File: src/rtl/blit_loop_seq_pkg.sv
// blit_pkg: shared types and constants for the blit loop sequencer (BLIT_LOOP_STOP_EN adds STOPPED use)
package blit_pkg;
  localparam int CW_DEF = 16;
  localparam int IN_FIELD = 0;
  localparam int OUT_FIELD = 1;
  typedef enum logic [2:0] {IDLE, INNER, ROWEND, FIN, STOPPED} state_t;
endpackage

File: src/rtl/blit_loop_seq_if.sv
// blit_loop_seq_if: GPU register and datapath handshake bundle; stop/resume exist only with BLIT_LOOP_STOP_EN
interface blit_loop_seq_if import blit_pkg::*; #(parameter int CW = CW_DEF);
  logic [2*CW-1:0] gpu_din;
  logic countld, go, step_ack, inner_req, outer_step, busy, done, outer0;
  logic [CW-1:0] ocount, icount;
`ifdef BLIT_LOOP_STOP_EN
  logic stop, resume;
  modport master(output gpu_din, countld, go, step_ack, stop, resume,
                 input inner_req, outer_step, busy, done, ocount, icount, outer0);
  modport slave(input gpu_din, countld, go, step_ack, stop, resume,
                output inner_req, outer_step, busy, done, ocount, icount, outer0);
`else
  modport master(output gpu_din, countld, go, step_ack,
                 input inner_req, outer_step, busy, done, ocount, icount, outer0);
  modport slave(input gpu_din, countld, go, step_ack,
                output inner_req, outer_step, busy, done, ocount, icount, outer0);
`endif
endinterface

File: src/rtl/blit_loop_seq_dcount.sv
// blit_dcount: loadable down-counter that saturates at zero, with zero flag
module blit_dcount #(parameter int CW = 16) (
  input  logic          clk,
  input  logic          reset,
  input  logic          load,
  input  logic [CW-1:0] data,
  input  logic          dec,
  output logic [CW-1:0] count,
  output logic          zero
);
  assign zero = count == '0;
  always_ff @(posedge clk)
    if (reset) count <= '0;
    else if (load) count <= data;
    else if (dec && !zero) count <= count - 1'b1;
endmodule

File: src/rtl/blit_loop_seq.sv
// blit_loop_seq: sequences blitter inner (pixel) and outer (row) loops; BLIT_LOOP_STOP_EN adds collision stop/resume
module blit_loop_seq import blit_pkg::*; #(parameter int CW = CW_DEF) (
  input logic clk,
  input logic reset,
  blit_loop_seq_if.slave bus
);
  state_t state, nxt;
  logic [CW-1:0] iwidth, din_i, din_o;
  logic ld, stall, izero, ozero, done_r;
  assign din_i = bus.gpu_din[IN_FIELD*CW +: CW];
  assign din_o = bus.gpu_din[OUT_FIELD*CW +: CW];
  assign ld = state == IDLE && bus.countld;
`ifdef BLIT_LOOP_STOP_EN
  state_t saved;
  assign stall = bus.stop && (state == INNER || state == ROWEND);
  always_ff @(posedge clk)
    if (reset) saved <= IDLE;
    else if (stall) saved <= state;
`else
  assign stall = 1'b0;
`endif
  always_comb begin
    nxt = state;
    case (state)
      IDLE:   if (bus.go) nxt = (ld ? din_o == '0 : ozero) ? FIN : (ld ? din_i == '0 : izero) ? ROWEND : INNER;
      INNER:  if (bus.step_ack && bus.icount == CW'(1)) nxt = ROWEND;
      ROWEND: nxt = bus.ocount == CW'(1) ? FIN : iwidth == '0 ? ROWEND : INNER;
      FIN:    nxt = IDLE;
`ifdef BLIT_LOOP_STOP_EN
      STOPPED: if (bus.resume) nxt = saved;
`endif
      default: nxt = IDLE;
    endcase
    if (stall) nxt = STOPPED;
  end
  // done is registered off FIN so it lands in the cycle busy falls
  always_ff @(posedge clk)
    if (reset) begin
      state <= IDLE;
      iwidth <= '0;
      done_r <= 1'b0;
    end else begin
      state <= nxt;
      done_r <= state == FIN;
      if (ld) iwidth <= din_i;
    end
  blit_dcount #(.CW(CW)) u_icnt (
    .clk(clk), .reset(reset),
    .load(ld || (state == ROWEND && !stall)),
    .data(ld ? din_i : iwidth),
    .dec(state == INNER && bus.step_ack && !stall),
    .count(bus.icount), .zero(izero)
  );
  blit_dcount #(.CW(CW)) u_ocnt (
    .clk(clk), .reset(reset),
    .load(ld), .data(din_o),
    .dec(state == ROWEND && !stall),
    .count(bus.ocount), .zero(ozero)
  );
  assign bus.inner_req = state == INNER;
  assign bus.outer_step = state == ROWEND && !stall;
  assign bus.busy = state != IDLE;
  assign bus.done = done_r;
  assign bus.outer0 = ozero;
endmodule

File: src/flat_wrapper.sv
// flat-port wrapper written by rule: the top's interface ports become plain ports
module blit_loop_seq_flat import blit_pkg::*;
#(parameter int CW = CW_DEF)
  (clk, reset, bus_gpu_din, bus_countld, bus_go, bus_step_ack, bus_inner_req, bus_outer_step, bus_busy, bus_done, bus_ocount, bus_icount, bus_outer0);
  blit_loop_seq_if #(.CW(CW)) bus_i ();
  input logic clk;
  input logic reset;
  input wire logic [$bits(bus_i.gpu_din)-1:0] bus_gpu_din;
  input wire logic [$bits(bus_i.countld)-1:0] bus_countld;
  input wire logic [$bits(bus_i.go)-1:0] bus_go;
  input wire logic [$bits(bus_i.step_ack)-1:0] bus_step_ack;
  output wire logic [$bits(bus_i.inner_req)-1:0] bus_inner_req;
  output wire logic [$bits(bus_i.outer_step)-1:0] bus_outer_step;
  output wire logic [$bits(bus_i.busy)-1:0] bus_busy;
  output wire logic [$bits(bus_i.done)-1:0] bus_done;
  output wire logic [$bits(bus_i.ocount)-1:0] bus_ocount;
  output wire logic [$bits(bus_i.icount)-1:0] bus_icount;
  output wire logic [$bits(bus_i.outer0)-1:0] bus_outer0;
  assign bus_i.gpu_din = bus_gpu_din;
  assign bus_i.countld = bus_countld;
  assign bus_i.go = bus_go;
  assign bus_i.step_ack = bus_step_ack;
  assign bus_inner_req = bus_i.inner_req;
  assign bus_outer_step = bus_i.outer_step;
  assign bus_busy = bus_i.busy;
  assign bus_done = bus_i.done;
  assign bus_ocount = bus_i.ocount;
  assign bus_icount = bus_i.icount;
  assign bus_outer0 = bus_i.outer0;
  blit_loop_seq #(.CW(CW)) u_core (.clk(clk), .reset(reset), .bus(bus_i));
endmodule
File: config.mk
export PLATFORM = ihp-sg13g2
export DESIGN_NAME = blit_loop_seq_flat
export DESIGN_NICKNAME = d
export VERILOG_FILES = /design/src/rtl/blit_loop_seq_pkg.sv /design/src/rtl/blit_loop_seq_if.sv /design/src/rtl/blit_loop_seq_dcount.sv /design/src/rtl/blit_loop_seq.sv /design/src/flat_wrapper.sv
export SDC_FILE = /design/constraint.sdc
export NUM_CORES = 1
export LEC_CHECK = 0
export BUFFER_PORTS_ARGS = -buffer_cell sg13g2_buf_2
export CAP_MARGIN = 25
export CORE_ASPECT_RATIO = 0.8
export CORE_MARGIN = 24
export CORE_UTILIZATION = 61
export DETAILED_ROUTE_END_ITERATION = 10
export GPL_TIMING_DRIVEN = 0
export PLACE_DENSITY_LB_ADDON = 0.12
export SLEW_MARGIN = 40
export SYNTH_ARGS = -nofsm -noshare
export SYNTH_HDL_FRONTEND = slang
export SYNTH_HIERARCHICAL = 1
export SYNTH_SLANG_ARGS = --single-unit
File: constraint.sdc
create_clock -name clk -period 3.9 [get_ports clk]
set_input_delay 0.195 -clock clk [delete_from_list [all_inputs] [get_ports clk]]
set_output_delay 0.195 -clock clk [all_outputs]
set_load 0.01 [all_outputs]
==> results.sh, run 1 <==
export IMPL_synthTopCellsByArea="dfrbpq_1, nor4_2, mux2_1"
export IMPL_ios=74
export IMPL_cts_setup_buffers=0
export IMPL_period_minus_slack_ps=1970
export IMPL_cts_tree="built"
export IMPL_die_height_um=138
export IMPL_final_core_util_pct=76.6
export IMPL_die_w_um=160
export IMPL_stdcell_area_um2=7450
export IMPL_io_buffers=73
export IMPL_cpMaxStageDelayCell="dfrbpq_1"
export IMPL_slew_headroom_pct=85.5
export IMPL_synth_common_cells="dfrbpq_1, a21oi_1, inv_1"
export IMPL_leakage_nw=181
export IMPL_place_area_um2=7290
export IMPL_power_density_nw_per_um2=235
export IMPL_area_growth_pct=21.1
export IMPL_clkTransAtPathRegs_ps=50
export IMPL_grt_pass1_wl_mm=24.3
export IMPL_hold_end="u_core/u_ocnt/count[8]$_SDFFE_PP0P_"
export IMPL_worst_pin_slew_ps=362
export IMPL_cp_start_kind="register"
export IMPL_ys_ff_latch=51
export IMPL_ys_flop_type="dfrbpq_1"
export IMPL_clk_latency_ps=240
export IMPL_drt_iter0_markers=384
export IMPL_grt_pass1_vias=3622
export IMPL_antenna_found_initial=0
export IMPL_vias=3529
export IMPL_maxSlewViolCount=0
export IMPL_post_synth_top_area_cell="dfrbpq_1"
export IMPL_crit_buf_inv=9
export IMPL_avgSynthCellArea_um2=15.9
export IMPL_skew_ps=7.02
export IMPL_setup_viol=0
export IMPL_synth_comb_area_leader="simple AND/OR/NAND/NOR gates"
export IMPL_post_route_period_util_pct=50.6
export IMPL_crit_type="register to register"
export IMPL_regToRegStartpoint="u_core/state[1]$_SDFFE_PP0P_"
export IMPL_synth_area_mux_share_pct=5.31
export IMPL_max_stage_delay_ps=240
export IMPL_synth_most_common_cell="dfrbpq_1"
export IMPL_syn_inst=387
export IMPL_drive_above_1_share_pct=22.4
export IMPL_min_path_cells=3
export IMPL_drv_fanout=0
export IMPL_drc_errors=0
export IMPL_synth_compound_area_share_pct=13.2
export IMPL_routedWlPerCell_um=29.1
export IMPL_ff2ff_path_depth=13
export IMPL_fillers=439
export IMPL_crit_path_cell_trace="nor2_2 > nand2_2 > buf_8 > buf_1 > buf_8 > buf_1 > inv_1 > buf_4 > inv_1 > buf_1 > buf_1 > and4_1 > nor4_1"
export IMPL_finalHoldViolCount=0
export IMPL_tap_cells=0
export IMPL_netlist_area_um2=6150
export IMPL_floorplan_initialDensity_pct=63.2
export IMPL_status="finished, final reports clean"
export IMPL_maxCapViolCount=0
export IMPL_cp_max_fo=8
export IMPL_hold_start="bus_gpu_din[24]"
export IMPL_fmax_mhz=507
export IMPL_rsz0062_at_grt="false"
export IMPL_overflow=0
export IMPL_worst_ep_arrival_time_ps=2090
export IMPL_critical_path_top_delay_family="buffers and inverters"
export IMPL_ys_types=34
export IMPL_dp_hpwl_mm=12.7
export IMPL_firstDrtPassIters=4
export IMPL_h_tree_depth=3
export IMPL_tns_ps=0
export IMPL_cts_resized=0
export IMPL_cp_end_kind="register"
export IMPL_numClockSinks=51
export IMPL_core_um2=9720
export IMPL_die_area_um2=22100
export IMPL_n_antenna_cell=0
export IMPL_synth_xor_area_share_pct=0
export IMPL_yosys_area_share_simple_pct=34.8
export IMPL_hold_buffers=0
export IMPL_grt_usage_pct=9.54
export IMPL_ys_warn_count=6
export IMPL_ff2ff_setup_slack_ps=1930
export IMPL_via_per_inst=6.54
export IMPL_reg2reg_to="u_core/u_ocnt/count[3]$_SDFFE_PP0P_"
export IMPL_hp_class="input port to register"
export IMPL_clockBufferDepth=2
export IMPL_nets=574
export IMPL_drtAntennaViolNets=0
export IMPL_root_buffer="buf_4"
export IMPL_required_ps=4020
export IMPL_cts_buffers=9
export IMPL_yosysSeqAreaShare_pct=40.6
export IMPL_grt_max_degree=9
export IMPL_rows=23
export IMPL_ir_worst_vdd_uv=2850
export IMPL_synth_top_area_share_pct=40.6
export IMPL_place_gp_congestion=0.547
export IMPL_finalWirelength_mm=15.7
export IMPL_cp_common_cell="buf_1"
-- worst max path at each step --
stage | from | end | cells after the start
finish | u_core/state[1]$_SDFFE_PP0P_ | u_core/u_ocnt/count[3]$_SDFFE_PP0P_ | 13
global route | u_core/state[1]$_SDFFE_PP0P_ | u_core/u_ocnt/count[4]$_SDFFE_PP0P_ | 13
CTS | u_core/state[1]$_SDFFE_PP0P_ | u_core/u_icnt/count[12]$_SDFFE_PP0P_ | 13
detailed placement | u_core/state[1]$_SDFFE_PP0P_ | u_core/u_ocnt/count[3]$_SDFFE_PP0P_ | 13
global placement | u_core/state[0]$_SDFFE_PP0P_ | u_core/u_icnt/count[9]$_SDFFE_PP0P_ | 7
floorplan | u_core/state[0]$_SDFFE_PP0P_ | u_core/u_icnt/count[9]$_SDFFE_PP0P_ | 7
-- placed cells by master (no fill, tap or decap), types with 5 or more instances in the layout --
cell type   n
nor4_1     18
a21oi_1    29
nand4_1     9
or3_1       8
buf_1      21
a21o_1      6
o21ai_1    22
and4_1     10
mux2_1     18
or2_1       8
nand3_1    22
nand2_1     5
nand2b_1   12
or4_1       6
and2_1     18
tiehi      51
a221oi_1   16
buf_2      77
dfrbpq_1   51
nor3_1     20
nor4_2     16
inv_1      34
nor2_1     28
buf_4      15
-- tightest hold or removal path, stage by stage --
cell	delay, ps
buf_2	60
inv_1	30
a221oi_1	60
-- stage by stage --
step                      std cells  setup WS (ps)  hold slack (ps)  total power [mW]
after global placement          508           2340              333              1.49
after global routing            540           1760              125              1.84
after CTS                       540           1960              127              1.74
after floorplan                 435           2570              248              1.31
after detailed placement        526           1980              338              1.53
final                           540           1930              141              1.75
-- where the power goes --
part / internal, mW / switching [mW] / total [mW]
clock: 0.0891 / 0.121 / 0.210
combinational: 0.269 / 0.344 / 0.614
sequential: 0.831 / 0.0959 / 0.927
total: 1.19 / 0.561 / 1.75
-- sequential cells by signal (all words and copies together) (netlist names) --
| signal | flops |
|---|---|
| u_core/u_ocnt/count | 16 |
| u_core/iwidth | 16 |
| u_core/state | 2 |
| u_core/u_icnt/count | 16 |
| u_core/bus.done | 1 |
-- final cells by class --
type | instances | area, um^2 | share of cell area [%]
multi-input cells | 289 | 3280 | 44.0
clock buffers | 9 | 131 | 1.75
tie cells | 51 | 370 | 4.97
inverters | 29 | 158 | 2.12
repair buffers | 91 | 793 | 10.6
clock inverters | 5 | 27.2 | 0.365
flip-flops and latches | 51 | 2500 | 33.6
plain buffers | 15 | 192 | 2.58
-- kinds of logic after synthesis --
logic type,count (synthesis)
buf+inv,44
other cells,3
compound gates,76
mux,18
simple gates,195
flops,51
-- layer usage --
metal   global-route usage [%]  vias to the layer above  routed length, um
Metal5                       0                        -                 48
Metal4                   0.424                        6                797
Metal3                    16.7                      185               7470
Metal2                    21.6                     1603               7380
Metal1                       -                     1735                  -
No activity file was read; power rests on OpenSTA's default activity.
==> run 2, diff against run 1 <==
CORE_UTILIZATION = 51   (was 61)
clock period = 1.65 ns   (was 3.9 ns; I/O delays follow)
==> run 2 against run 1 <==
Effect of this change:
- final cell count is 3.1% higher
- flip-flop and latch count stayed put
- maximum frequency is 26% higher
- power is 140% higher
- combinational power grew to 2.6 times the previous value
- setup slack worse by 1800 ps
- critical endpoint is now u_core/u_ocnt/count[10]$_SDFFE_PP0P_
- largest power group unchanged
==> results.sh, run 2 (synthesized netlist as in run 1, its figures left out) <==
export IMPL_status="finished, final reports clean"
export IMPL_place_area_um2=7290
export IMPL_skew_ps=11.2
export IMPL_hold_start="bus_gpu_din[22]"
export IMPL_leakage_nw=276
export IMPL_via_per_inst=6.45
export IMPL_cp_max_fo=8
export IMPL_drc_errors=0
export IMPL_setup_viol=0
export IMPL_die_area_um2=25000
export IMPL_regToRegStartpoint="u_core/state[0]$_SDFFE_PP0P_"
export IMPL_final_cell_mix="buf_2, tiehi, dfrbpq_1, inv_1, a21oi_1"
export IMPL_core_um2=11600
export IMPL_routedWlPerCell_um=29.5
export IMPL_ff2ff_setup_slack_ps=80
export IMPL_post_place_ws_ps=-237
export IMPL_post_route_period_util_pct=95.0
export IMPL_tap_cells=0
export IMPL_numClockSinks=51
export IMPL_reg2reg_to="u_core/u_ocnt/count[10]$_SDFFE_PP0P_"
export IMPL_overflow=0
export IMPL_setup_ws_ps=83.1
export IMPL_slew_headroom_pct=88.5
export IMPL_clockBufferDepth=2
export IMPL_clkTransAtPathRegs_ps=60
export IMPL_finalWirelength_mm=16.4
export IMPL_cp_end_kind="register"
export IMPL_cts_tree="built"
export IMPL_die_w_um=171
export IMPL_ir_worst_vdd_uv=7430
export IMPL_floorplan_initialDensity_pct=53.1
export IMPL_drive_above_1_share_pct=25.7
export IMPL_grt_pass1_wl_mm=24.6
export IMPL_die_height_um=146
export IMPL_cp_start_kind="register"
export IMPL_clk_latency_ps=240
export IMPL_top_regs="u_core/iwidth x16, u_core/u_icnt/count x16, u_core/u_ocnt/count x16"
export IMPL_dp_hpwl_mm=12.7
export IMPL_power_density_nw_per_um2=556
export IMPL_stdcell_area_um2=7680
export IMPL_ios=74
export IMPL_n_antenna_cell=0
export IMPL_worst_pin_slew_ps=289
export IMPL_period_minus_slack_ps=1570
export IMPL_maxSlewViolCount=0
export IMPL_fmax_mhz=638
export IMPL_place_gp_congestion=0.517
export IMPL_startpoint="u_core/state[0]$_SDFFE_PP0P_"
export IMPL_grt_max_degree=9
export IMPL_finalHoldViolCount=0
export IMPL_antenna_found_initial=0
export IMPL_drt_iter0_markers=467
export IMPL_grt_usage_pct=8.72
export IMPL_drtAntennaViolNets=0
export IMPL_finalPower_mw=4.27
export IMPL_h_tree_depth=3
export IMPL_maxCapViolCount=0
export IMPL_worst_ep_arrival_time_ps=1680
export IMPL_rsz0062_at_grt="false"
export IMPL_hold_ws_ps=21.9
export IMPL_root_buffer="buf_4"
export IMPL_nets=591
export IMPL_rows=25
export IMPL_crit_path_end="u_core/u_ocnt/count[10]$_SDFFE_PP0P_"
export IMPL_final_common_cell="buf_2"
export IMPL_area_growth_pct=25.0
export IMPL_drv_fanout=0
export IMPL_crit_type="register to register"
export IMPL_io_buffers=73
export IMPL_cts_buffers=9
export IMPL_fillers=618
export IMPL_hp_class="input port to register"
export IMPL_final_core_util_pct=66.4
export IMPL_firstDrtPassIters=7
export IMPL_vias=3591
export IMPL_ff2ff_path_depth=13
export IMPL_grt_pass1_vias=3684
export IMPL_required_ps=1770
run 2: routing by layer:
metal,wire (um),track usage (%)
Metal3,7780,15.4
Metal2,7900,19.6
Metal4,627,0.232
Metal5,101,0
run 2: final cells by class:
type,instances,area (um^2),share of cell area [%]
clock inverters,5,27.2,0.354
tie cells,51,370,4.82
flip-flops and latches,51,2510,32.7
repair buffers,109,983,12.8
clock buffers,9,131,1.70
multi-input cells,289,3320,43.2
plain buffers,14,185,2.41
inverters,29,158,2.05
run 2: stage by stage:
stage | TNS (ps) | instances
2_1_floorplan | 0 | 435
3_3_place_gp | 0 | 508
3_5_place_dp | -5050 | 526
4_1_cts | 0 | 543
5_1_grt | 0 | 557
6_report | 0 | 557
run 2: how the worst min path moves through the flow:
stage                                                 endpoint  depth (start not counted)
after global placement    u_core/u_ocnt/count[15]$_SDFFE_PP0P_                          3
final                      u_core/u_ocnt/count[6]$_SDFFE_PP0P_                          3
after detailed placement  u_core/u_ocnt/count[15]$_SDFFE_PP0P_                          3
after global routing       u_core/u_ocnt/count[6]$_SDFFE_PP0P_                          3
after floorplan                   u_core/state[0]$_SDFFE_PP0P_                          1
after CTS                  u_core/u_ocnt/count[6]$_SDFFE_PP0P_                          3
run 2: worst max-delay path, cell delays in order (launching register included):
cell and delay [ps]:
dfrbpq_2 200, nor2_2 80, nand2_2 80, buf_8 90, buf_4 100, buf_8 90, buf_4 100, inv_1 60
buf_4 120, buf_4 100, buf_2 130, nor2_1 50, o21ai_1 40, and4_1 180
run 2: power by group:
group / internal, mW / switching (mW)
logic: 0.722 / 0.844
clock network: 0.211 / 0.290
registers: 1.97 / 0.231
run 2: timing repair:
action	in CTS	in global routing
pin swaps	1	6
setup endpoints to repair	32	30
cloned	0	0
hold buffers	0	0
setup buffers	3	15
resized for setup	9	17
==> run 3, diff against run 2 <==
RECOVER_POWER = 25   (was unset)
==> run 3 against run 2 <==
Effect of this change:
- clock-buffer cell count unchanged
- critical path depth unchanged
- utilization is 0.28 points lower
- clock skew up 1.8 ps
- setup slack better by 5.4 ps
- combinational power is essentially flat
- global-route usage is the same
- sequential share of layout area up 0.092 points
- via count increased by 0.78%
- flip-flop and latch count unchanged
- clock power is essentially flat
- power fell by 0.53%
==> results.sh, run 3 (synthesized netlist as in run 1, its figures left out) <==
export IMPL_crit_type="register to register"
export IMPL_cts_buffers=9
export IMPL_clkTransAtPathRegs_ps=60
export IMPL_finalWirelength_mm=16.3
export IMPL_final_cell_mix="buf_2, tiehi, dfrbpq_1, buf_1, inv_1"
export IMPL_via_per_inst=6.50
export IMPL_required_ps=1760
export IMPL_maxSlewViolCount=0
export IMPL_final_common_cell="buf_2"
export IMPL_leakage_nw=275
export IMPL_final_cell_count_no_fill=557
export IMPL_floorplan_initialDensity_pct=53.1
export IMPL_firstDrtPassIters=5
export IMPL_ir_worst_vdd_uv=7490
export IMPL_grt_pass1_wl_mm=24.6
export IMPL_setup_ws_ps=88.4
export IMPL_worst_ep_arrival_time_ps=1680
export IMPL_die_w_um=171
export IMPL_drive_above_1_share_pct=22.4
export IMPL_rows=25
export IMPL_fmax_mhz=640
export IMPL_nets=591
export IMPL_die_height_um=146
export IMPL_routedWlPerCell_um=29.3
export IMPL_drt_iter0_markers=388
export IMPL_clockBufferDepth=2
export IMPL_hp_class="input port to register"
export IMPL_top_regs="u_core/iwidth x16, u_core/u_icnt/count x16, u_core/u_ocnt/count x16"
export IMPL_antenna_found_initial=0
export IMPL_skew_ps=13.0
export IMPL_io_buffers=73
export IMPL_root_buffer="buf_4"
export IMPL_setup_viol=0
export IMPL_vias=3619
export IMPL_finalHoldViolCount=0
export IMPL_drc_errors=0
export IMPL_maxCapViolCount=0
export IMPL_power_density_nw_per_um2=555
export IMPL_fillers=626
export IMPL_n_antenna_cell=0
export IMPL_hold_buffers=0
export IMPL_cp_start_kind="register"
export IMPL_drv_fanout=0
export IMPL_hold_ws_ps=21.6
export IMPL_numClockSinks=51
export IMPL_h_tree_depth=3
export IMPL_area_growth_pct=24.4
export IMPL_cp_max_fo=8
export IMPL_overflow=0
export IMPL_grt_pass1_vias=3684
export IMPL_period_minus_slack_ps=1560
export IMPL_grt_max_degree=9
export IMPL_drtAntennaViolNets=0
export IMPL_ff2ff_setup_slack_ps=90
export IMPL_ios=74
export IMPL_post_place_ws_ps=-237
export IMPL_cts_tree="built"
export IMPL_dp_cells=526
export IMPL_cp_end_kind="register"
export IMPL_status="finished, final reports clean"
export IMPL_post_route_period_util_pct=94.6
export IMPL_place_gp_congestion=0.517
export IMPL_core_um2=11600
export IMPL_tap_cells=0
export IMPL_dp_hpwl_mm=12.7
export IMPL_slew_headroom_pct=88.9
export IMPL_die_area_um2=25000
export IMPL_worst_pin_slew_ps=278
export IMPL_grt_usage_pct=8.72
export IMPL_clk_latency_ps=240
[run 3: changes by cell type in the layout (fill, tap and decap cells not counted)]
cell,before,now
dfrbpq_1,44,46
buf_1,28,44
dfrbpq_2,7,5
buf_2,81,65
[run 3: layout make-up]
type / count / area, um^2 / share of cell area, %
Buffer: 14 / 185 / 2.42
Inverter: 29 / 158 / 2.06
Tie cell: 51 / 370 / 4.84
Clock inverter: 5 / 27.2 / 0.356
Multi-Input combinational cell: 289 / 3320 / 43.4
Timing Repair Buffer: 109 / 954 / 12.5
Sequential cell: 51 / 2510 / 32.8
Clock buffer: 9 / 131 / 1.71
[run 3: layer usage]
layer / global-route usage (%) / vias up / wire length [um]
Metal1: - / 1768 / -
Metal2: 19.6 / 1700 / 7790
Metal3: 15.4 / 137 / 7770
Metal4: 0.232 / 14 / 665
Metal5: 0 / - / 98
[run 3: path summary, 6_finish.rpt]
check,cells after the start,from,to
worst max register to register,13,u_core/state[1]$_SDFFE_PP0P_,u_core/u_ocnt/count[10]$_SDFFE_PP0P_
worst min register to register,2,u_core/u_ocnt/count[0]$_SDFFE_PP0P_,u_core/u_ocnt/count[0]$_SDFFE_PP0P_
worst max-delay path,13,u_core/state[1]$_SDFFE_PP0P_,u_core/u_ocnt/count[10]$_SDFFE_PP0P_
worst min-delay path,3,bus_gpu_din[22],u_core/u_ocnt/count[6]$_SDFFE_PP0P_
[run 3: worst max-delay path, cell delays in order (launching register included)]
cell	delay, ps
dfrbpq_1	210
nor2_2	70
nand2_2	80
buf_8	90
buf_4	100
buf_8	90
buf_4	100
inv_1	60
buf_4	120
buf_4	100
buf_2	130
nor2_1	50
o21ai_1	40
and4_1	180
[run 3: where the power goes]
part | internal (mW) | total, mW | switching (mW)
clock network | 0.211 | 0.500 | 0.290
registers | 1.97 | 2.20 | 0.230
logic | 0.705 | 1.55 | 0.841
[run 3: timing repair]
action / 4_1_cts / 5_1_grt
pin swaps: 1 / 6
setup endpoints to repair: 32 / 30
endpoints found under the hold margin: 0 / 0
setup buffers: 3 / 15
gates resized for setup: 9 / 17
[run 3: stage by stage]
step           TNS [ps]  power [mW]  area [um^2]  util, %
2_1_floorplan         0        3.09         6500        -
3_3_place_gp          0        3.54         7160     61.9
3_5_place_dp      -5050        3.61         7290     63.0
4_1_cts               0        4.14         7500     64.8
5_1_grt           -9.21        4.47         7650     66.1
6_report              0        4.25         7650     66.1
